This run uses the IHP SG13G2 PDK with a modified .lib file. The gates' delay, capacitance and power values were changed, so the results differ from those of the original IHP SG13G2. The other PDK files (.lef, .gds, wire RC) are unchanged.

<file path="config.mk">
export PLATFORM = ihp-sg13g2
export DESIGN_NAME = icache_direct_flat
export DESIGN_NICKNAME = d
export VERILOG_FILES = /design/src/rtl/icache_direct_if.sv /design/src/rtl/icache_direct.sv /design/src/flat_wrapper.sv
export SDC_FILE = /design/constraint.sdc
export NUM_CORES = 1
export LEC_CHECK = 0
export BUFFER_PORTS_ARGS = -buffer_cell sg13g2_buf_2
export CAP_MARGIN = 20
export CORE_AREA = 20 20 446 449
export DETAILED_ROUTE_END_ITERATION = 7
export DIE_AREA = 0 0 466 469
export LIB_FILES = /design/modified/sg13g2_stdcell_typ_1p20V_25C.lib
export PLACE_DENSITY = 0.68
export REMOVE_ABC_BUFFERS = 1
export SLEW_MARGIN = 20
export SYNTH_ARGS = -nofsm -noshare
export SYNTH_HDL_FRONTEND = slang
export SYNTH_SLANG_ARGS = --single-unit
</file>
<file path="constraint.sdc">
create_clock -name CLK -period 5.1 [get_ports CLK]
set_input_delay 0 -clock CLK [delete_from_list [all_inputs] [get_ports CLK]]
set_output_delay 0 -clock CLK [all_outputs]
set_load 0.005 [all_outputs]
</file>
<file path="src/rtl/icache_direct_if.sv">
// Fetch-side bus of the instruction cache: the datapath request/response
// pair and the memory-controller read handshake.
interface icache_direct_if #(
  parameter int WORD_W = 32
);
  // datapath side
  logic              imemREN;
  logic [WORD_W-1:0] imemaddr;
  logic              ihit;
  logic [WORD_W-1:0] imemload;
  // memory controller side
  logic              iREN;
  logic [WORD_W-1:0] iaddr;
  logic              iwait;
  logic [WORD_W-1:0] iload;

  // cache end of the bus
  modport slave (
    input  imemREN, imemaddr, iwait, iload,
    output ihit, imemload, iREN, iaddr
  );

  // surrounding system end of the bus (datapath + controller)
  modport master (
    output imemREN, imemaddr, iwait, iload,
    input  ihit, imemload, iREN, iaddr
  );
endinterface

</file>
<file path="src/rtl/icache_direct.sv">
// Direct-mapped, read-only instruction cache with one-word blocks.
// Hits are answered combinationally in IDLE; a miss fetches one word from
// the controller in FETCH and fills the frame, after which IDLE re-evaluates.
module icache_direct #(
  parameter  int SETS   = 16,
  parameter  int WORD_W = 32,
  localparam int IDX_W  = $clog2(SETS)
) (
  input  logic        CLK,
  input  logic        nRST,
  icache_direct_if.slave bus,
  output logic [31:0] hit_count,
  output logic [31:0] miss_count
);

  localparam int TAG_W = WORD_W - IDX_W - 2;

  typedef enum logic {
    IDLE  = 1'b0,
    FETCH = 1'b1
  } state_t;

  state_t            state, state_n;
  logic [WORD_W-1:0] miss_addr;

  logic [SETS-1:0]   valid;
  logic [TAG_W-1:0]  tag_store  [SETS];
  logic [WORD_W-1:0] data_store [SETS];

  logic [IDX_W-1:0]  req_idx;
  logic [TAG_W-1:0]  req_tag;
  logic [IDX_W-1:0]  fill_idx;
  logic [TAG_W-1:0]  fill_tag;
  logic              lookup_hit;
  logic              miss_start;
  logic              fill_en;

  assign req_idx  = bus.imemaddr[IDX_W+1:2];
  assign req_tag  = bus.imemaddr[WORD_W-1:IDX_W+2];
  assign fill_idx = miss_addr[IDX_W+1:2];
  assign fill_tag = miss_addr[WORD_W-1:IDX_W+2];

  assign lookup_hit = bus.imemREN && valid[req_idx] && (tag_store[req_idx] == req_tag);
  // The fill only lands on a completed transfer; iwait outside FETCH is ignored.
  assign fill_en    = (state == FETCH) && !bus.iwait;

  // Next-state and output decode; ihit is forced low in FETCH so fill and lookup never overlap.
  always_comb begin
    state_n      = state;
    bus.ihit     = 1'b0;
    bus.imemload = '0;
    bus.iREN     = 1'b0;
    bus.iaddr    = '0;
    miss_start   = 1'b0;
    case (state)
      IDLE: begin
        if (lookup_hit) begin
          bus.ihit     = 1'b1;
          bus.imemload = data_store[req_idx];
        end else if (bus.imemREN) begin
          miss_start = 1'b1;
          state_n    = FETCH;
        end
      end
      FETCH: begin
        bus.iREN  = 1'b1;
        bus.iaddr = miss_addr;
        if (!bus.iwait) begin
          state_n = IDLE;
        end
      end
      default: state_n = IDLE;
    endcase
  end

  // Control state: FSM, latched miss address, frame valid bits and counters.
  always_ff @(posedge CLK or negedge nRST) begin
    if (!nRST) begin
      state      <= IDLE;
      miss_addr  <= '0;
      valid      <= '0;
      hit_count  <= '0;
      miss_count <= '0;
    end else begin
      state <= state_n;
      if (miss_start) begin
        miss_addr  <= {bus.imemaddr[WORD_W-1:2], 2'b00};
        miss_count <= miss_count + 32'd1;
      end
      if (bus.ihit) begin
        hit_count <= hit_count + 32'd1;
      end
      if (fill_en) begin
        valid[fill_idx] <= 1'b1;
      end
    end
  end

  // Tag and data arrays carry no reset; the valid bits alone qualify them.
  always_ff @(posedge CLK) begin
    if (fill_en) begin
      tag_store[fill_idx]  <= fill_tag;
      data_store[fill_idx] <= bus.iload;
    end
  end

endmodule
</file>
<file path="src/flat_wrapper.sv">
// flat-port wrapper written by rule: the top's interface ports become plain ports
module icache_direct_flat 
#(
  parameter  int SETS   = 16,
  parameter  int WORD_W = 32,
  localparam int IDX_W  = $clog2(SETS)
)
  (CLK, nRST, hit_count, miss_count, bus_imemREN, bus_imemaddr, bus_iwait, bus_iload, bus_ihit, bus_imemload, bus_iREN, bus_iaddr);
  icache_direct_if #(.WORD_W(WORD_W)) bus_i ();
  input  logic CLK;
  input  logic nRST;
  output logic [31:0] hit_count;
  output logic [31:0] miss_count;
  input wire logic [$bits(bus_i.imemREN)-1:0] bus_imemREN;
  input wire logic [$bits(bus_i.imemaddr)-1:0] bus_imemaddr;
  input wire logic [$bits(bus_i.iwait)-1:0] bus_iwait;
  input wire logic [$bits(bus_i.iload)-1:0] bus_iload;
  output wire logic [$bits(bus_i.ihit)-1:0] bus_ihit;
  output wire logic [$bits(bus_i.imemload)-1:0] bus_imemload;
  output wire logic [$bits(bus_i.iREN)-1:0] bus_iREN;
  output wire logic [$bits(bus_i.iaddr)-1:0] bus_iaddr;
  assign bus_i.imemREN = bus_imemREN;
  assign bus_i.imemaddr = bus_imemaddr;
  assign bus_i.iwait = bus_iwait;
  assign bus_i.iload = bus_iload;
  assign bus_ihit = bus_i.ihit;
  assign bus_imemload = bus_i.imemload;
  assign bus_iREN = bus_i.iREN;
  assign bus_iaddr = bus_i.iaddr;
  icache_direct #(.SETS(SETS), .WORD_W(WORD_W)) u_core (.CLK(CLK), .nRST(nRST), .bus(bus_i), .hit_count(hit_count), .miss_count(miss_count));
endmodule
</file>
<file path="ihp-sg13g2_excerpts/config.mk">
# Some lines of ihp-sg13g2/config.mk
# The design's config.mk overrides what is set with ?=.
export DONT_USE_CELLS += \
sg13g2_lgcp_1 \
sg13g2_sighold \
sg13g2_slgcp_1 \
sg13g2_dfrbp_2
export IO_PLACER_V ?= Metal2
export IO_PLACER_H ?= Metal3
export MIN_ROUTING_LAYER    ?= Metal2
export MAX_ROUTING_LAYER    ?= Metal5
</file>
<file path="ihp-sg13g2_excerpts/tech.lef">
# Some lines of ihp-sg13g2/lef/sg13g2_tech.lef
LAYER Metal2
  TYPE ROUTING ;
  DIRECTION VERTICAL ;
  PITCH 0.48 ;
  WIDTH 0.20 ;
END Metal2
LAYER Metal3
  TYPE ROUTING ;
  DIRECTION HORIZONTAL ;
  PITCH 0.42 ;
  WIDTH 0.20 ;
END Metal3
LAYER Metal4
  TYPE ROUTING ;
  DIRECTION VERTICAL ;
  PITCH 0.48 ;
  WIDTH 0.20 ;
END Metal4
LAYER Metal5
  TYPE ROUTING ;
  DIRECTION HORIZONTAL ;
  PITCH 0.42 ;
  WIDTH 0.20 ;
END Metal5
# Some lines of ihp-sg13g2/lef/sg13g2_stdcell.lef
SITE CoreSite
  CLASS CORE ;
  SIZE 0.48 BY 3.78 ;
END CoreSite
</file>
<file path="ihp-sg13g2_excerpts/setRC.tcl">
# Some lines of ihp-sg13g2/setRC.tcl
# kohm/um and pF/um, for estimates until the routed wires are extracted.
set_layer_rc -layer Metal2 -resistance 2.53519E-03 -capacitance 1.69121E-04
set_layer_rc -layer Metal3 -resistance 1.54329E-03 -capacitance 1.82832E-04
set_layer_rc -layer Metal4 -resistance 6.31424E-04 -capacitance 1.66454E-04
set_layer_rc -layer Metal5 -resistance 6.84051E-04 -capacitance 8.57431E-05
set_wire_rc -signal -resistance 2.07259E-03 -capacitance 1.73072E-04
set_wire_rc -clock -resistance 2.48603E-03 -capacitance 1.44812E-04
</file>
<file path="ihp-sg13g2_excerpts/modified/cells.lib">
/* modified .lib: these are not the original PDK's values */
/* Excerpt of the modified library that the flow read. Cells: for some kinds of gate, the type with
   the most instances after synthesis of run 1. It also covers part of the worst setup path after
   synthesis of run 1. Delay tables are given for some arcs of that path, cut to the rows and
   columns near its slews and loads. Where several tables fit an arc's edges, the slowest sets its
   delay; tables that set no delay on this path are left out. Further tables are examples, with
   their first few index points only. Other cells, attributes and tables are omitted. */
/* /design/modified/sg13g2_stdcell_typ_1p20V_25C.lib (modified) */
library (sg13g2_stdcell_typ_1p20V_25C) {
  delay_model : table_lookup;
  capacitive_load_unit (1,pf);
  leakage_power_unit : "1pW";
  time_unit : "1ns";
  voltage_unit : "1V";
  input_threshold_pct_fall : 50;
  input_threshold_pct_rise : 50;
  nom_voltage : 1.2;
  output_threshold_pct_fall : 50;
  output_threshold_pct_rise : 50;
  slew_lower_threshold_pct_fall : 20;
  slew_lower_threshold_pct_rise : 20;
  slew_upper_threshold_pct_fall : 80;
  slew_upper_threshold_pct_rise : 80;
  power_lut_template (POWER_7x7ds1) {
    variable_1 : input_transition_time;
    variable_2 : total_output_net_capacitance;
  }
  lu_table_template (TIMING_DELAY_7x7ds1) {
    variable_1 : input_net_transition;
    variable_2 : total_output_net_capacitance;
  }
  power_lut_template (passive_POWER_7x1ds1) {
    variable_1 : input_transition_time;
  }
  cell (sg13g2_a21oi_1) {
    area : 9.072;
    cell_leakage_power : 65.2519;
    pin (Y) {
      direction : "output";
      function : "!((A1*A2)+B1)";
    }
    pin (A1) {
      direction : "input";
      capacitance : 0.00277281;
    }
    pin (A2) {
      direction : "input";
      capacitance : 0.00280553;
    }
    pin (B1) {
      direction : "input";
      capacitance : 0.00264803;
    }
  }
  cell (sg13g2_a221oi_1) {
    area : 14.5152;
    pin (Y) {
      direction : "output";
      function : "!((A1*A2)+(B1*B2)+C1)";
      timing () {
        related_pin : "B2";
        timing_sense : negative_unate;
        timing_type : combinational;
        when : "(A1 * !A2 * B1 * !C1)";
        cell_rise (TIMING_DELAY_7x7ds1) {
          index_1 ("0.0186, 0.0966, 0.174");
          index_2 ("0.001, 0.0234");
          values ( \
            "0.0966024, 0.27621", \
            "0.12264, 0.303831", \
            "0.14174, 0.327907" \
          );
        }
      }
    }
    pin (A1) {
      direction : "input";
      capacitance : 0.00272923;
    }
    pin (A2) {
      direction : "input";
      capacitance : 0.00276227;
    }
    pin (B1) {
      direction : "input";
      capacitance : 0.00269057;
    }
    pin (B2) {
      direction : "input";
      capacitance : 0.00277894;
    }
    pin (C1) {
      direction : "input";
      capacitance : 0.00262743;
    }
  }
  cell (sg13g2_and2_1) {
    area : 9.072;
    cell_leakage_power : 57.7962;
    pin (X) {
      direction : "output";
      function : "(A*B)";
      timing () {
        related_pin : "A";
        timing_sense : positive_unate;
        timing_type : combinational;
        cell_rise (TIMING_DELAY_7x7ds1) {
          index_1 ("0.0186, 0.0966");
          index_2 ("0.001, 0.0234");
          values ( \
            "0.0483972, 0.0986099", \
            "0.0718957, 0.122819" \
          );
        }
      }
    }
    pin (A) {
      direction : "input";
      capacitance : 0.00256799;
    }
    pin (B) {
      direction : "input";
      capacitance : 0.00256148;
    }
  }
  cell (sg13g2_buf_1) {
    area : 7.2576;
    cell_leakage_power : 68.3965;
    pin (X) {
      direction : "output";
      function : "A";
      internal_power () {
        related_pin : "A";
        rise_power (POWER_7x7ds1) {
          index_1 ("0.0186, 0.0966, 0.174");
          index_2 ("0.001, 0.0234, 0.039");
          values ( \
            "0.00617157, 0.00661437, 0.006603", \
            "0.00587849, 0.00624144, 0.00632438", \
            "0.00591952, 0.00618578, 0.00619509" \
          );
        }
      }
    }
    pin (A) {
      direction : "input";
      capacitance : 0.00217285;
    }
  }
  cell (sg13g2_buf_16) {
    area : 45.36;
    pin (X) {
      direction : "output";
      function : "A";
      timing () {
        related_pin : "A";
        timing_sense : positive_unate;
        timing_type : combinational;
        cell_rise (TIMING_DELAY_7x7ds1) {
          index_1 ("0.0186, 0.0966");
          index_2 ("0.001, 0.3744");
          values ( \
            "0.0548502, 0.127343", \
            "0.0917378, 0.1654" \
          );
        }
      }
    }
    pin (A) {
      direction : "input";
      capacitance : 0.0163679;
    }
  }
  cell (sg13g2_dfrbpq_1) {
    area : 48.9888;
    cell_leakage_power : 290.994;
    pin (Q) {
      direction : "output";
      function : "IQ";
      timing () {
        related_pin : "CLK";
        timing_sense : non_unate;
        timing_type : rising_edge;
        cell_fall (TIMING_DELAY_7x7ds1) {
          index_1 ("0.0186, 0.0966, 0.174");
          index_2 ("0.001, 0.0234, 0.039");
          values ( \
            "0.180513, 0.244668, 0.285165", \
            "0.224516, 0.288818, 0.329476", \
            "0.254097, 0.318365, 0.358978" \
          );
        }
      }
    }
    pin (CLK) {
      direction : "input";
      capacitance : 0.00254811;
      internal_power () {
        rise_power (passive_POWER_7x1ds1) {
          index_1 ("0.0186, 0.0966, 0.174");
          values ( \
            "0.00938978, 0.00906142, 0.00908386" \
          );
        }
      }
    }
    pin (D) {
      direction : "input";
      capacitance : 0.00130605;
    }
    pin (RESET_B) {
      direction : "input";
      capacitance : 0.00467973;
    }
    ff (IQ,IQN) {
      clear : "RESET_B'";
      clocked_on : "CLK";
      next_state : "D";
    }
  }
  cell (sg13g2_inv_1) {
    area : 5.4432;
    cell_leakage_power : 29.6115;
    pin (Y) {
      direction : "output";
      function : "!(A)";
      timing () {
        related_pin : "A";
        timing_sense : negative_unate;
        timing_type : combinational;
        cell_rise (TIMING_DELAY_7x7ds1) {
          index_1 ("0.0186, 0.0966, 0.174");
          index_2 ("0.001, 0.0234");
          values ( \
            "0.0131614, 0.054334", \
            "0.0254934, 0.0815226", \
            "0.031654, 0.103059" \
          );
        }
      }
    }
    pin (A) {
      direction : "input";
      capacitance : 0.00266673;
    }
  }
  cell (sg13g2_mux2_1) {
    area : 18.144;
    cell_leakage_power : 103.462;
    pin (X) {
      direction : "output";
      function : "(!S*A0)+(S*A1)";
      internal_power () {
        related_pin : "S";
        rise_power (POWER_7x7ds1) {
          index_1 ("0.0186, 0.0966");
          index_2 ("0.001, 0.0234, 0.039");
          values ( \
            "0.00825986, 0.00860621, 0.00863123", \
            "0.00817674, 0.00850552, 0.00855867" \
          );
        }
      }
    }
    pin (A0) {
      direction : "input";
      capacitance : 0.00336447;
    }
    pin (A1) {
      direction : "input";
      capacitance : 0.00349038;
    }
    pin (S) {
      direction : "input";
      capacitance : 0.00611088;
    }
  }
  cell (sg13g2_mux4_1) {
    area : 38.1024;
    pin (X) {
      direction : "output";
      function : "(A0*(!S0*!S1))+(A1*(S0*!S1))+(A2*(!S0*S1))+(A3*(S0*S1))";
      timing () {
        related_pin : "A3";
        timing_sense : positive_unate;
        timing_type : combinational;
        cell_fall (TIMING_DELAY_7x7ds1) {
          index_1 ("0.0186, 0.0966");
          index_2 ("0.001, 0.0234");
          values ( \
            "0.200826, 0.295531", \
            "0.236607, 0.331147" \
          );
        }
      }
    }
    pin (A0) {
      direction : "input";
      capacitance : 0.0033667;
    }
    pin (A1) {
      direction : "input";
      capacitance : 0.00333929;
    }
    pin (A2) {
      direction : "input";
      capacitance : 0.00336507;
    }
    pin (A3) {
      direction : "input";
      capacitance : 0.0034398;
    }
    pin (S0) {
      direction : "input";
      capacitance : 0.00998102;
    }
    pin (S1) {
      direction : "input";
      capacitance : 0.00607184;
    }
  }
  cell (sg13g2_nand2_1) {
    area : 7.2576;
    cell_leakage_power : 42.2477;
    pin (Y) {
      direction : "output";
      function : "!(A*B)";
    }
    pin (A) {
      direction : "input";
      capacitance : 0.00380943;
    }
    pin (B) {
      direction : "input";
      capacitance : 0.00393112;
    }
  }
  cell (sg13g2_nand4_1) {
    area : 10.8864;
    pin (Y) {
      direction : "output";
      function : "!(A*B*C*D)";
      timing () {
        related_pin : "C";
        timing_sense : negative_unate;
        timing_type : combinational;
        cell_fall (TIMING_DELAY_7x7ds1) {
          index_1 ("0.0186, 0.0966, 0.174");
          index_2 ("0.001, 0.0234, 0.039");
          values ( \
            "0.0609761, 0.197978, 0.292308", \
            "0.0807268, 0.221069, 0.31572", \
            "0.0945275, 0.241141, 0.336327" \
          );
        }
      }
    }
    pin (A) {
      direction : "input";
      capacitance : 0.00378976;
    }
    pin (B) {
      direction : "input";
      capacitance : 0.00397365;
    }
    pin (C) {
      direction : "input";
      capacitance : 0.00399837;
    }
    pin (D) {
      direction : "input";
      capacitance : 0.00395913;
    }
  }
  cell (sg13g2_nor3_1) {
    area : 9.072;
    cell_leakage_power : 36.132;
    pin (Y) {
      direction : "output";
      function : "!(A+B+C)";
    }
    pin (A) {
      direction : "input";
      capacitance : 0.00328197;
    }
    pin (B) {
      direction : "input";
      capacitance : 0.00329426;
    }
    pin (C) {
      direction : "input";
      capacitance : 0.00315965;
    }
  }
  cell (sg13g2_nor4_2) {
    area : 21.7728;
    pin (Y) {
      direction : "output";
      function : "!(A+B+C+D)";
      timing () {
        related_pin : "C";
        timing_sense : negative_unate;
        timing_type : combinational;
        cell_rise (TIMING_DELAY_7x7ds1) {
          index_1 ("0.0186, 0.0966");
          index_2 ("0.001, 0.0468");
          values ( \
            "0.0695321, 0.278545", \
            "0.0875254, 0.298398" \
          );
        }
      }
    }
    pin (A) {
      direction : "input";
      capacitance : 0.00627718;
    }
    pin (B) {
      direction : "input";
      capacitance : 0.0062317;
    }
    pin (C) {
      direction : "input";
      capacitance : 0.00618255;
    }
    pin (D) {
      direction : "input";
      capacitance : 0.00603203;
    }
  }
  cell (sg13g2_o21ai_1) {
    area : 9.072;
    cell_leakage_power : 79.7832;
    pin (Y) {
      direction : "output";
      function : "!((A1+A2)*B1)";
      timing () {
        related_pin : "A1";
        timing_sense : negative_unate;
        timing_type : combinational;
        cell_rise (TIMING_DELAY_7x7ds1) {
          index_1 ("0.0186, 0.0966, 0.174");
          index_2 ("0.001, 0.0234");
          values ( \
            "0.0728572, 0.243753", \
            "0.10393, 0.279075", \
            "0.124134, 0.309304" \
          );
        }
      }
    }
    pin (A1) {
      direction : "input";
      capacitance : 0.00316926;
    }
    pin (A2) {
      direction : "input";
      capacitance : 0.00314016;
    }
    pin (B1) {
      direction : "input";
      capacitance : 0.00301705;
    }
  }
  cell (sg13g2_or2_1) {
    area : 9.072;
    cell_leakage_power : 91.916;
    pin (X) {
      direction : "output";
      function : "(A+B)";
      timing () {
        related_pin : "A";
        timing_sense : positive_unate;
        timing_type : combinational;
        cell_rise (TIMING_DELAY_7x7ds1) {
          index_1 ("0.0186, 0.0966");
          index_2 ("0.001, 0.0234, 0.039");
          values ( \
            "0.0366384, 0.0795216, 0.107753", \
            "0.0607948, 0.104018, 0.132284" \
          );
        }
      }
    }
    pin (A) {
      direction : "input";
      capacitance : 0.00232062;
    }
    pin (B) {
      direction : "input";
      capacitance : 0.00215929;
    }
  }
  cell (sg13g2_tiehi) {
    area : 7.2576;
    cell_leakage_power : 30.775;
    pin (L_HI) {
      direction : "output";
      function : "1";
    }
  }
  cell (sg13g2_xnor2_1) {
    area : 14.5152;
    cell_leakage_power : 144.128;
    pin (Y) {
      direction : "output";
      function : "!(A^B)";
      timing () {
        related_pin : "A";
        timing_sense : non_unate;
        timing_type : combinational;
        cell_rise (TIMING_DELAY_7x7ds1) {
          index_1 ("0.0186, 0.0966, 0.174");
          index_2 ("0.001, 0.0234");
          values ( \
            "0.042429, 0.145404", \
            "0.0639115, 0.170495", \
            "0.0772568, 0.192166" \
          );
        }
      }
    }
    pin (A) {
      direction : "input";
      capacitance : 0.00736454;
    }
    pin (B) {
      direction : "input";
      capacitance : 0.00666569;
    }
  }
}
</file>
# results with the modified .lib
; Yosys cells after proc, flatten, opt, wreduce, memory -nomap -nowiden
; Memory sizes are Yosys's and may differ from the RTL's.
; Cells that the tools add are included.
[word_totals]
ff_bits = 111
latch_bits = 0
ramBits = 928
rom_bits = 0
out_inout_bits = 130
word_cells = 37
mem_count = 2
[mem_list]
columns = memory, words, width, read_ports, rd_clocked_by_memory_dff, write_ports, line_no
row1 = u_core.data_store, 16, 32, 1, 0, 1, icache_direct.sv:28  ; logic [WORD_W-1:0] data_store [SETS];
row2 = u_core.tag_store, 16, 26, 1, 0, 1, icache_direct.sv:27  ; logic [TAG_W-1:0] tag_store [SETS];
[op_classes]
addsub = 2
multipliers = 0
n_div = 0
order_cmp = 3
eq_ne = 1
shifts = 0
n_mux = 17
bitwise = 2
n_reduce_logical = 5
[ops]
columns = cell, n
row1 = $mux W32, 3
row2 = $add A32 B1 Y32 const B, 2
row3 = $eq A26 B26 Y1, 1
row4 = $or A16 B16 Y16, 1
row5 = $mux W1, 11
row6 = $lt A4 B5 Y1 const B, 2
row7 = $bmux W1 S4, 1
row8 = $demux W1 S4, 1
row9 = $ge A4 B1 Y1 const B, 1
row10 = $logic_and A1 B1 Y1, 4
row11 = $pmux W1 S2, 1
row12 = $logic_not A1 Y1, 1
row13 = $not A1 Y1, 1

; Depth between registers and ports, before layout
; Gate-level depths: netlist of run 1.
[depth]
word_depth = 6
mapped_depth = 16
ltp_nobuf = 10

; Worst setup path after synthesis of run 1
; No wires, ideal clock.
[synth_timing]
path_kind = register -> register
from = memory u_core.tag_store[11][9] in the netlist's numbering
to = register u_core.miss_addr[10]
setup_time_ns = 0.146
arrival_time_ns = 1.524
t_required_ns = 4.954
path_slack_ns = 3.431
stages_incl_launch_ff = 11
n_path_buf = 2
synth_period_minus_slack_ns = 1.669
cell_sequence = dfrbpq_1 -> mux4_1 -> mux2_1 -> mux2_1 -> a221oi_1 -> nand4_1 -> nor4_2 -> a21o_2 -> buf_16 -> buf_16 -> mux2_1
[synth_via]
elab_chain_cells = 5
[synth_lines]
columns = item, line_no
row1 = start: declaration, icache_direct.sv:27
row2 = $mem_v2 Z16 W26, --
row3 = $eq A26 B26 Y1, icache_direct.sv:43  ; assign lookup_hit = bus.imemREN && valid[req_idx] && (tag_store[req_idx] == req_tag);
row4 = $logic_and A1 B1 Y1, icache_direct.sv:43
row5 = $mux W1, icache_direct.sv:57  ; if (lookup_hit) begin
row6 = $mux W1, icache_direct.sv:55  ; case (state)
row7 = end signal: assignment, icache_direct.sv:87  ; miss_addr <= {bus.imemaddr[WORD_W-1:2], 2'b00};
row8 = end: declaration, icache_direct.sv:24  ; logic [WORD_W-1:0] miss_addr;
; Every way passes these cells.
; A chain may end at the register's enable or synchronous reset.

; Worst setup path in the final report of run 1
[layout_timing]
from = input bus_imemaddr[2]
to = output bus_imemload[6]
[layout_via]
elab_chain_cells = 6
elab_cells_between_ends = 9
cone_classes = eq/ne (1) / mux (4) / reduce/logical (2) / memory (2)
[layout_lines]
columns = item, line_no
row1 = start: declaration, flat_wrapper.sv:15  ; input wire logic [$bits(bus_i.imemaddr)-1:0] bus_imemaddr;
row2 = "parallel branches: the longest is 4 deep, another holds $mem_v2 Z16 W26", --
row3 = $mux W32 *, icache_direct.sv:57
row4 = $mux W32 *, icache_direct.sv:55
row5 = end: declaration, flat_wrapper.sv:19  ; output wire logic [$bits(bus_i.imemload)-1:0] bus_imemload;
; Every way passes the cells marked *. The select of a mux whose other input is x is not followed.

; The excerpt's cells in the synthesized netlist of run 1
[synth_cells_by_type]
columns = cell, n, area_um2
row1 = dfrbpq_1, 1039, 50899.4
row2 = mux2_1, 1027, 18633.9
row3 = mux4_1, 262, 9982.8
row4 = buf_1, 257, 1865.2
row5 = xnor2_1, 76, 1103.2
row6 = and2_1, 75, 680.4
row7 = nand2_1, 47, 341.1
row8 = nor3_1, 31, 281.2
row9 = nand4_1, 27, 293.9
row10 = inv_1, 22, 119.8
row11 = buf_16, 19, 861.8
row12 = o21ai_1, 11, 99.8
row13 = or2_1, 9, 81.6
row14 = a21oi_1, 6, 54.4
row15 = nor4_2, 4, 87.1
row16 = a221oi_1, 3, 43.5
row17 = tiehi, 1, 7.3
row18 = types not in the excerpt (24), 243, 2975.5
row19 = total, 3159, 88411.9

; Slew, load and delay along the worst setup path after synthesis of run 1
; No wires, ideal clock.
[synth_launch]
path_kind = register -> register
launch_clk_at_ns = 0.0000
[synth_arcs]
columns = cell, arc, edge_in_out, input_slew_ns, fanout, load_pF, arc_delay_ns, t_out_ns
row1 = dfrbpq_1, CLK -> Q, rise -> fall, 0.0000, 2, 0.0067, 0.1864, 0.1864
row2 = mux4_1, A3 -> X, fall -> fall, 0.0361, 1, 0.0034, 0.2192, 0.4055
row3 = mux2_1, A1 -> X, fall -> fall, 0.0467, 2, 0.0127, 0.1727, 0.5782
row4 = mux2_1, S -> X, fall -> fall, 0.0735, 1, 0.0027, 0.1577, 0.7359
row5 = a221oi_1, B2 -> Y, fall -> rise, 0.0407, 1, 0.0041, 0.1292, 0.8651
row6 = nand4_1, C -> Y, rise -> fall, 0.1098, 1, 0.0062, 0.1156, 0.9807
row7 = nor4_2, C -> Y, fall -> rise, 0.0847, 1, 0.0026, 0.0923, 1.0730
row8 = a21o_2, A1 -> X, rise -> rise, 0.0692, 1, 0.0166, 0.1236, 1.1966
row9 = buf_16, A -> X, rise -> rise, 0.0468, 6, 0.0833, 0.0842, 1.2809
row10 = buf_16, A -> X, rise -> rise, 0.0349, 10, 0.0617, 0.0744, 1.3552
row11 = mux2_1, S -> X, rise -> fall, 0.0293, 1, 0.0013, 0.1686, 1.5238
[synth_path_end]
arrival_time_ns = 1.5238
t_required_ns = 4.9545
path_slack_ns = 3.4306

# results with the modified .lib
==> results of run 1 <==
-- layer usage --
| layer | share of wire (%) | vias to the layer above | GRT usage [%] | routed length [um] |
|---|---|---|---|---|
| Metal4 | 0.92 | 4 | 0.0639 | 1510 |
| Metal3 | 47 | 176 | 16.5 | 77700 |
| Metal2 | 52 | 12600 | 22.0 | 84600 |
| Metal5 | 0.013 | - | 0 | 21 |
| Metal1 | - | 14500 | - | - |
-- worst min path at each step --
stage	from	endpoint	slack, ns	cells past startpoint
after CTS	bus_iload[11]	u_core.data_store[15][11]	0.08	3
after floorplan	nRST	u_core.hit_count[0]	0.11	0
after global routing	bus_iload[13]	u_core.data_store[8][13]	0.1	3
after detailed placement	bus_iwait	u_core.state	0.22	3
after global placement	bus_iwait	u_core.state	0.21	3
final	bus_iload[4]	u_core.data_store[8][4]	0.18	3
-- area by class of cell --
class,count,area (um2),share of cell area (%)
clock inverters,1,5.44,0.00518
inverters,27,178,0.169
tie cells,930,6750,6.42
clock buffers,181,8210,7.81
repair buffers,668,5780,5.50
multi-input cells,1723,33300,31.7
flip-flops and latches,1039,50900,48.4
-- power groups by stage --
stage	clock network, uW	registers, uW	logic (uW)
final	8000	14200	3700
after global routing	8350	14500	4020
after CTS	8040	14300	3710
after detailed placement	0	14300	3630
after global placement	0	14300	3580
after floorplan	0	14000	2800
-- flip-flops by register name, indices dropped and copies added (netlist names) --
| signal | cells |
|---|---|
| u_core.data_store | 512 |
| u_core.hit_count | 32 |
| u_core.miss_addr | 30 |
| u_core.miss_count | 32 |
| u_core.state | 1 |
| u_core.tag_store | 416 |
| u_core.valid | 16 |
-- logic make-up after synthesis --
logic type                count (synthesis)
DFF                                    1039
other                                     2
muxes                                  1291
buffers and inverters                   395
xor gates and xnor gates                110
AOI/OAI and AO/OA                        26
and+or+nand+nor                         296
-- stage by stage --
step	hold slack, ns	setup WS (ns)
detailed placement	0.215	1.72
global placement	0.210	1.70
global route	0.0951	1.28
CTS	0.0793	1.43
floorplan	0.113	0.409
finish	0.183	1.58
-- critical path: stages --
cell           delay, ns
dlygate4sd3_1       0.34
buf_2               0.20
buf_1               0.30
buf_1               0.36
mux4_1              0.37
mux2_1              0.16
mux2_1              0.16
xnor2_1             0.18
nand4_1             0.12
or4_1               0.14
or4_1               0.17
inv_8               0.03
buf_1               0.31
buf_1               0.29
buf_1               0.21
and2_1              0.09
buf_2               0.07
-- cells in the final DEF, fill, tap and decap left out, drive strengths merged --
master / count
dlygate4sd3: 63
a21oi: 6
or3: 1
nand3b: 1
nand3: 20
nor3: 32
or4: 3
nand2: 50
nor2b: 6
dfrbpq: 1039
a21o: 2
mux2: 1029
nor4: 16
xor2: 34
tiehi: 928
and3: 7
buf: 786
nor2: 28
a221oi: 3
nand4: 27
xnor2: 76
inv: 28
and2: 75
tielo: 2
mux4: 262
and4: 5
a22oi: 4
o21ai: 11
nand2b: 16
or2: 9
==> reports/results.tsv, run 1 <==
metric	value	unit
synth_seq_cells	1039	
root_buffer	buf_16	
max_freq	284	MHz
routed_wirelength	164000	um
numCtsBuffers	179	
p_int	21000	uW
final.setup.tns	0	ns
cts_setup_buffers	0	
post-route-util	58.3	%
max-cap-violations	0	
num_tap_cells	0	
cp.arrival	3.52	ns
critPathKind	input port to output pin	
fin_crit_sh	69.1	%
setup_violations	0	
finalHoldViolCount	0	
place_inst	4324	
die-height	469	um
synth_compound_area_share	0.304	%
violations	max-fanout violations	
boundaryPins	198	
nFillCells	8546	
rrSetupSlack	2.44	ns
drive_above_1_share	8.69	%
drt_iter0_markers	983	
cp-start-kind	input port	
ys_types	41	
status	finished, violations left	
cp_max_fo	8	
yosys_warnings	1	
grt_pass1_wl	241000	um
fp.coreArea	180000	um2
worstSkewPairLatency	0.40	ns
synthMuxAreaShare	32.4	%
clk_pin_slew	0.02	ns
timing.slew.headroom	75.8	%
leakagePower	2.93	uW
place_area	95900	um2
ir_drop	4880	uV
finalNonFillerCells	4569	
pwr-share-clk	30.8	%
core.rowCount	112	
pwr-share-seq	54.9	%
drv_slew	0	
clk_path_buf_depth	4	
min_path_type	input port to flop	
powerDensity	247	nW/um2
ys_seq_area_share	57.6	%
r2r_start	u_core.state	
ys_dominant_reg_cell	dfrbpq_1	
grt_pass1_vias	30100	
ant_nets	0	
n_antenna_cell	0	
comb_power_share	14.3	%
cts_hold_buf	63	
yosys-top-cells-count	dfrbpq_1, mux2_1, mux4_1	
required	5.10	ns
vias_per_cell	5.96	
cts_sinks	1039	
period_minus_slack	3.52	ns
yosysTopAreaCell	dfrbpq_1	
grt.total_usage	9.54	%
synth_area_leaders	dfrbpq_1, mux2_1, mux4_1, buf_1, xnor2_1	
fin_skew	0.0145	ns
worstMarginPinSlew	0.608	ns
rsz0062_at_grt	false	
p_sw	4950	uW
cts_tree	built	
netlist_area	88400	um2
routedWlPerCell	35.9	um
firstDrtPassIters	5	
worstRegToRegCells	7	
gp_congestion	0.480	
h-tree-depth	5	
grt_max_degree	17	
drc	0	
netlist_instances	3159	
drv_fanout	1	
synth_comb_area_leader	multiplexers	
synth_top_area_share	57.6	%
synthXorXnorAreaFrac	1.81	%
start_util	49.0	%
vias	27200	
crit_start	bus_imemaddr[2]	
dp_hpwl	120000	um
swShare	19.1	%
yosysMostFrequentCell	dfrbpq_1	
cts_resized	0	
postSynthAreaPerCell	28.0	um2
yosys.area_share.simple	3.12	%
io_buffers	193	
stdcell_area	105000	um2
rr_endpoint	u_core.data_store[8][31]	
die_w	466	um
endpoint	bus_imemload[6]	
syn2layout_area_growth	18.9	%
fin_total_pwr	25900	uW
endpoint_kind	output pin	
antenna_found_initial	0	
die_area	219000	um2
grt_overflow	0	
layout.nets	4636	
(Power assumes the default switching activity.)
==> run 2, diff against run 1 <==
ABC_AREA = 1   (was default)
CORE_AREA = 20 20 457 460   (was 20 20 446 449)
DIE_AREA = 0 0 477 480   (was 0 0 466 469)
PLACE_DENSITY = 0.7   (was 0.68)
clock period = 2.9 ns   (was 5.1 ns; I/O delays follow)
# results with the modified .lib
==> run 2 against run 1 <==
The run still ends with max-fanout violations unresolved. Global-route usage increased by 1.7 points. Utilization about the same. Hold slack worse by 0.023 ns. Non-clock buffer count grew 351. Critical path type is now flop to output pin. Critical endpoint is now bus_imemload[16].
==> reports/results.tsv, run 2 <==
metric	value	unit
status	finished, violations left	
violations	max-fanout violations	
setup_violations	0	
timing.slew.headroom	71.0	%
worstSkewPairLatency	0.40	ns
cp_num_cells	19	
drt_iter0_markers	2150	
die_area	229000	um2
clk_pin_slew	0.02	ns
die-height	480	um
grt.total_usage	11.2	%
rsz0062_at_grt	false	
cp-start-kind	flop	
rr_endpoint	u_core.hit_count[31]	
firstDrtPassIters	7	
worstRegToRegCells	20	
critPathMaxStageDelay	0.23	ns
pwr-share-clk	30.3	%
synth_area_leaders	dfrbpq_1, nand2_1, o21ai_1, a21oi_1, nor2_1	
synth_seq_cells	1039	
p_sw	10300	uW
endpoint	bus_imemload[16]	
leakagePower	3.02	uW
root_buffer	buf_16	
drv_slew	0	
netlist_area	92800	um2
postSynthAreaPerCell	15.4	um2
place_inst	7347	
pwr-share-seq	53.9	%
grt_pass1_vias	43500	
synth_top_area_share	54.8	%
endpoint_kind	output pin	
cts_tree	built	
syn2layout_area_growth	19.3	%
ys_dominant_reg_cell	dfrbpq_1	
worstPathCellList	nand2_1, nand3_1, nand3_1, nand2_1, nor2b_1, nor2_1, nor2_1, nor2_1, nand2_1, nor2_1, nand2_1, nor2_2, nand3_1, buf_1, buf_8, buf_2, buf_1, nor2_1, buf_2	
p_int	36300	uW
swShare	22.1	%
cp.arrival	2.52	ns
comb_power_share	15.8	%
layout.nets	7657	
boundaryPins	198	
stdcell_area	111000	um2
yosys_warnings	1	
grt_overflow	0	
required	2.90	ns
powerDensity	420	nW/um2
top_regs	u_core.data_store: 512 flops, u_core.tag_store: 416 flops	
cts_setup_buffers	0	
cts_sinks	1039	
place_area	102000	um2
ir_drop	20800	uV
finalHoldViolCount	0	
critPathSlowestCell	dfrbpq_1	
grt_pass1_wl	308000	um
worstMarginPinSlew	0.726	ns
dp_hpwl	154000	um
ys_seq_area_share	54.8	%
numCtsBuffers	179	
cp_top_family	simple AND/OR/NAND/NOR gates	
netlist_instances	6019	
grt_max_degree	17	
yosys-top-cells-count	dfrbpq_1, nand2_1, o21ai_1	
r2r_start	u_core.tag_store[15][5]	
num_tap_cells	0	
core.rowCount	115	
routed_wirelength	202000	um
ys_types	39	
antenna_found_initial	1	
finalNonFillerCells	7595	
yosysTopAreaCell	dfrbpq_1	
vias_per_cell	5.78	
crit_top_cell	nor2_1	
h-tree-depth	5	
period_minus_slack	2.52	ns
post-route-util	58.3	%
largest_reg_flops	512	
min_path_type	input port to flop	
critPathKind	flop to output pin	
routedWlPerCell	26.7	um
gp_congestion	0.481	
clk_path_buf_depth	4	
crit_start	u_core.tag_store[15][5]	
die_w	477	um
regMostFlops	u_core.data_store	
ant_nets	0	
drive_above_1_share	6.65	%
crit_buf_inv	5	
fin_skew	0.0123	ns
fp.coreArea	190000	um2
vias	43900	
yosysMostFrequentCell	dfrbpq_1	
cp_max_fo	8	
drv_fanout	2	
final_common_cell	dfrbpq_1	
drc	0	
max_freq	396	MHz
most-common-layout-cells	dfrbpq_1, nand2_1, tiehi	
start_util	48.9	%
io_buffers	193	
rrSetupSlack	0.67	ns
max-cap-violations	0	
fin_crit_sh	87.1	%
run 2: cell types whose count changed after synthesis, sizes merged, moves of 448 or more:
cell and delta:
o21ai +718, a21oi +699, mux2 -1022, nor2 +673
nand3 +448, nand2 +982
run 2: power by group through the flow:
stage               logic [uW]  registers, uW  clock network, uW
floorplan                 5300          24600                  0
global placement          6870          25000                  0
detailed placement        7170          25200                  0
CTS                       7310          25100              14200
global route              8310          25500              14700
finish                    7360          25100              14100
run 2: kinds of logic (layout without fill, tap and decap cells):
logic type	count (synthesis)	after routing	synth area share [%]
simple gates	2517	2517	21.4
compound gates	1449	1449	14.2
flops	1039	1039	54.8
buf+inv	957	1600	8.62
xor+xnor	48	48	0.750
mux	7	7	0.137
other cells	2	935	0.0156
run 2: final cells by class:
type                            count  area [um2]
Fill cell                       10200       79100
Sequential cell                  1039       50900
Multi-Input combinational cell   4021       33900
Timing Repair Buffer             1019        8760
Clock buffer                      181        8210
Tie cell                          930        6750
Inverter                          399        2200
Antenna cell                        5        27.2
Clock inverter                      1        5.44
run 2: worst min path at each step:
stage / slack (ns) / from / end / depth (start not counted)
6_report: 0.16 / bus_imemaddr[7] / u_core.miss_addr[7] / 4
5_1_grt: 0.07 / bus_iload[23] / u_core.data_store[15][23] / 4
4_1_cts: 0.07 / bus_imemaddr[31] / u_core.miss_addr[31] / 4
3_5_place_dp: 0.19 / bus_imemaddr[20] / u_core.miss_addr[20] / 3
3_3_place_gp: 0.19 / bus_imemaddr[20] / u_core.miss_addr[20] / 3
2_1_floorplan: 0.08 / bus_imemaddr[5] / bus_imemload[12] / 2
run 2: worst reg2reg max path: cells and delay by family (launching register included):
family / cells / stage delay (ns)
flops: 1 / 0.23
simple gates: 20 / 1.90
run 2: through the flow:
stage	setup slack, ns	TNS (ns)	hold WS [ns]	power, uW
CTS	0.273	0	0.0686	46500
global placement	0.307	0	0.185	31900
global route	0.0667	0	0.0720	48500
floorplan	-0.000247	-0.0143	0.0761	29900
detailed placement	0.281	0	0.185	32300
finish	0.375	0	0.160	46600
run 2: repair_timing:
item / 4_1_cts / 5_1_grt
endpoints found under the hold margin: 494 / 0
resized for setup: 0 / 0
hold buffers: 61 / 0
run 2: layer usage:
metal   global-route usage (%)  up-vias  routed length, um
Metal1                       -    22600                  -
Metal2                    28.1    20000             107000
Metal3                    17.4     1239              86200
Metal4                   0.354       12               9360
Metal5                       0        -                 88
==> run 3, diff against run 2 <==
REMOVE_ABC_BUFFERS = default   (was 1)
# results with the modified .lib
==> run 3 against run 2 <==
The run still ends with max-fanout violations unresolved. Via count decreased by 1.1%. Design area down 0.30%. Power down 0.20%. Global-route usage down 0.15 points. Critical endpoint is now bus_imemload[12].
==> reports/results.tsv, run 3 (synthesis results as in run 2) <==
metric	value	unit
cp_num_cells	21	
cp-start-kind	input port	
clk_path_buf_depth	4	
vias_per_cell	5.74	
critPathKind	input port to output pin	
critPathSlowestCell	dlygate4sd3_1	
max_freq	375	MHz
grt_pass1_vias	43600	
core.rowCount	115	
clk_pin_slew	0.02	ns
firstDrtPassIters	5	
largest_reg_flops	512	
cp_max_fo	8	
fp.coreArea	190000	um2
wl_metal4	6520	um
top_regs	u_core.data_store: 512 flops, u_core.tag_store: 416 flops	
wl_metal2	103000	um
violations	max-fanout violations	
cts_setup_buffers	0	
worstMarginPinSlew	0.644	ns
layout.nets	7642	
rr_endpoint	u_core.miss_count[15]	
ir_drop	16000	uV
ant_nets	0	
drive_above_1_share	6.35	%
max-cap-violations	0	
n_antenna_cell	0	
most-common-layout-cells	dfrbpq_1, nand2_1, tiehi	
worstPathCellList	dlygate4sd3_1, buf_2, buf_2, buf_2, buf_2, nand2_1, nor2b_1, inv_1, nand3_1, nand2_1, nand2_1, nand2_1, nor2_1, nand2_1, nor3_2, nand3_1, buf_2, buf_2, buf_1, a21oi_1, buf_2	
cp_top_family	buffers and inverters	
routed_wirelength	200000	um
crit_buf_inv	10	
gp_congestion	0.483	
endpoint_kind	output pin	
drc	0	
r2r_start	u_core.tag_store[9][0]	
antenna_found_initial	0	
final.setup.tns	0	ns
critPathMaxStageDelay	0.34	ns
nFillCells	10200	
grt_overflow	0	
wl_metal3	89900	um
boundaryPins	198	
worstSkewPairLatency	0.40	ns
numCtsBuffers	179	
die_area	229000	um2
grt.total_usage	11.1	%
vias	43500	
regMostFlops	u_core.data_store	
routedWlPerCell	26.4	um
start_util	48.9	%
place_inst	7331	
drv_slew	0	
h-tree-depth	5	
io_buffers	193	
drt_iter0_markers	2148	
required	2.90	ns
rrSetupSlack	0.79	ns
crit_start	bus_imemaddr[3]	
worstRegToRegCells	24	
cts_sinks	1039	
final_common_cell	dfrbpq_1	
root_buffer	buf_16	
fin_crit_sh	92.0	%
period_minus_slack	2.67	ns
grt_max_degree	17	
cp.arrival	2.67	ns
finalHoldViolCount	0	
grt_pass1_wl	305000	um
powerDensity	421	nW/um2
fin_skew	0.0147	ns
leakagePower	3.02	uW
crit_top_cell	buf_2	
finalNonFillerCells	7575	
cts_tree	built	
timing.slew.headroom	74.3	%
drv_fanout	1	
status	finished, violations left	
rsz0062_at_grt	false	
post-route-util	58.2	%
setup_violations	0	
min_path_type	input port to flop	
syn2layout_area_growth	19.0	%
endpoint	bus_imemload[12]	
die_w	477	um
die-height	480	um
num_tap_cells	0	
dp_hpwl	153000	um
run 3: cell count changes in the layout (fill, tap and decap cells not counted):
cell	before	now
buf_8	12	4
buf_4	20	11
buf_2	260	253
buf_1	666	674
antennanp	5	0
dlygate4sd3_1	61	62
run 3: worst min-delay path by stage:
stage                           startpoint                         to  cells past startpoint
after floorplan           bus_imemaddr[10]       u_core.miss_addr[10]                      2
after CTS                    bus_iload[18]  u_core.data_store[13][18]                      4
after global placement     bus_imemaddr[6]        u_core.miss_addr[6]                      3
final                     bus_imemaddr[19]       u_core.miss_addr[19]                      4
after global routing      bus_imemaddr[19]       u_core.miss_addr[19]                      4
after detailed placement   bus_imemaddr[7]        u_core.miss_addr[7]                      3
run 3: report_power, final:
part | internal, uW | switching [uW]
registers | 23100 | 2010
clock network | 9800 | 4270
logic | 3360 | 3920
total | 36300 | 10200
run 3: layer usage:
| metal | GRT usage (%) | up-vias | part of all wire [%] |
|---|---|---|---|
| Metal5 | 0.0264 | - | 0.14 |
| Metal4 | 0.133 | 21 | 3.3 |
| Metal3 | 18.2 | 959 | 45 |
| Metal2 | 26.7 | 19900 | 52 |
| Metal1 | - | 22500 | - |
run 3: what timing repair did:
action / in CTS / in global routing
hold buffers: 62 / 0
endpoints found under the hold margin: 477 / 0
resized for setup: 0 / 1
setup endpoints to repair: 0 / 1
run 3: area by class of cell:
cell class / instances / area (um2) / share of cell area (%)
clock buffers: 181 / 8210 / 7.43
clock inverters: 1 / 5.44 / 0.00493
inverters: 399 / 2200 / 1.99
multi-input cells: 4021 / 33900 / 30.7
flip-flops and latches: 1039 / 50900 / 46.1
tie cells: 930 / 6750 / 6.11
repair buffers: 1004 / 8450 / 7.65
run 3: through the flow:
stage	total power [uW]	hold WS (ns)	cell area, um2	setup slack [ns]
floorplan	30200	0.101	99600	1.21
global placement	31900	0.182	101000	0.312
detailed placement	32300	0.190	101000	0.286
CTS	46500	0.0608	110000	0.102
global route	48400	0.0595	110000	0.00326
finish	46500	0.165	110000	0.233
run 3: tightest hold or removal path, cell delays in order:
cell,delay (ns)
dlygate4sd3_1,0.35
buf_2,0.10
nor2_1,0.05
a21oi_1,0.03
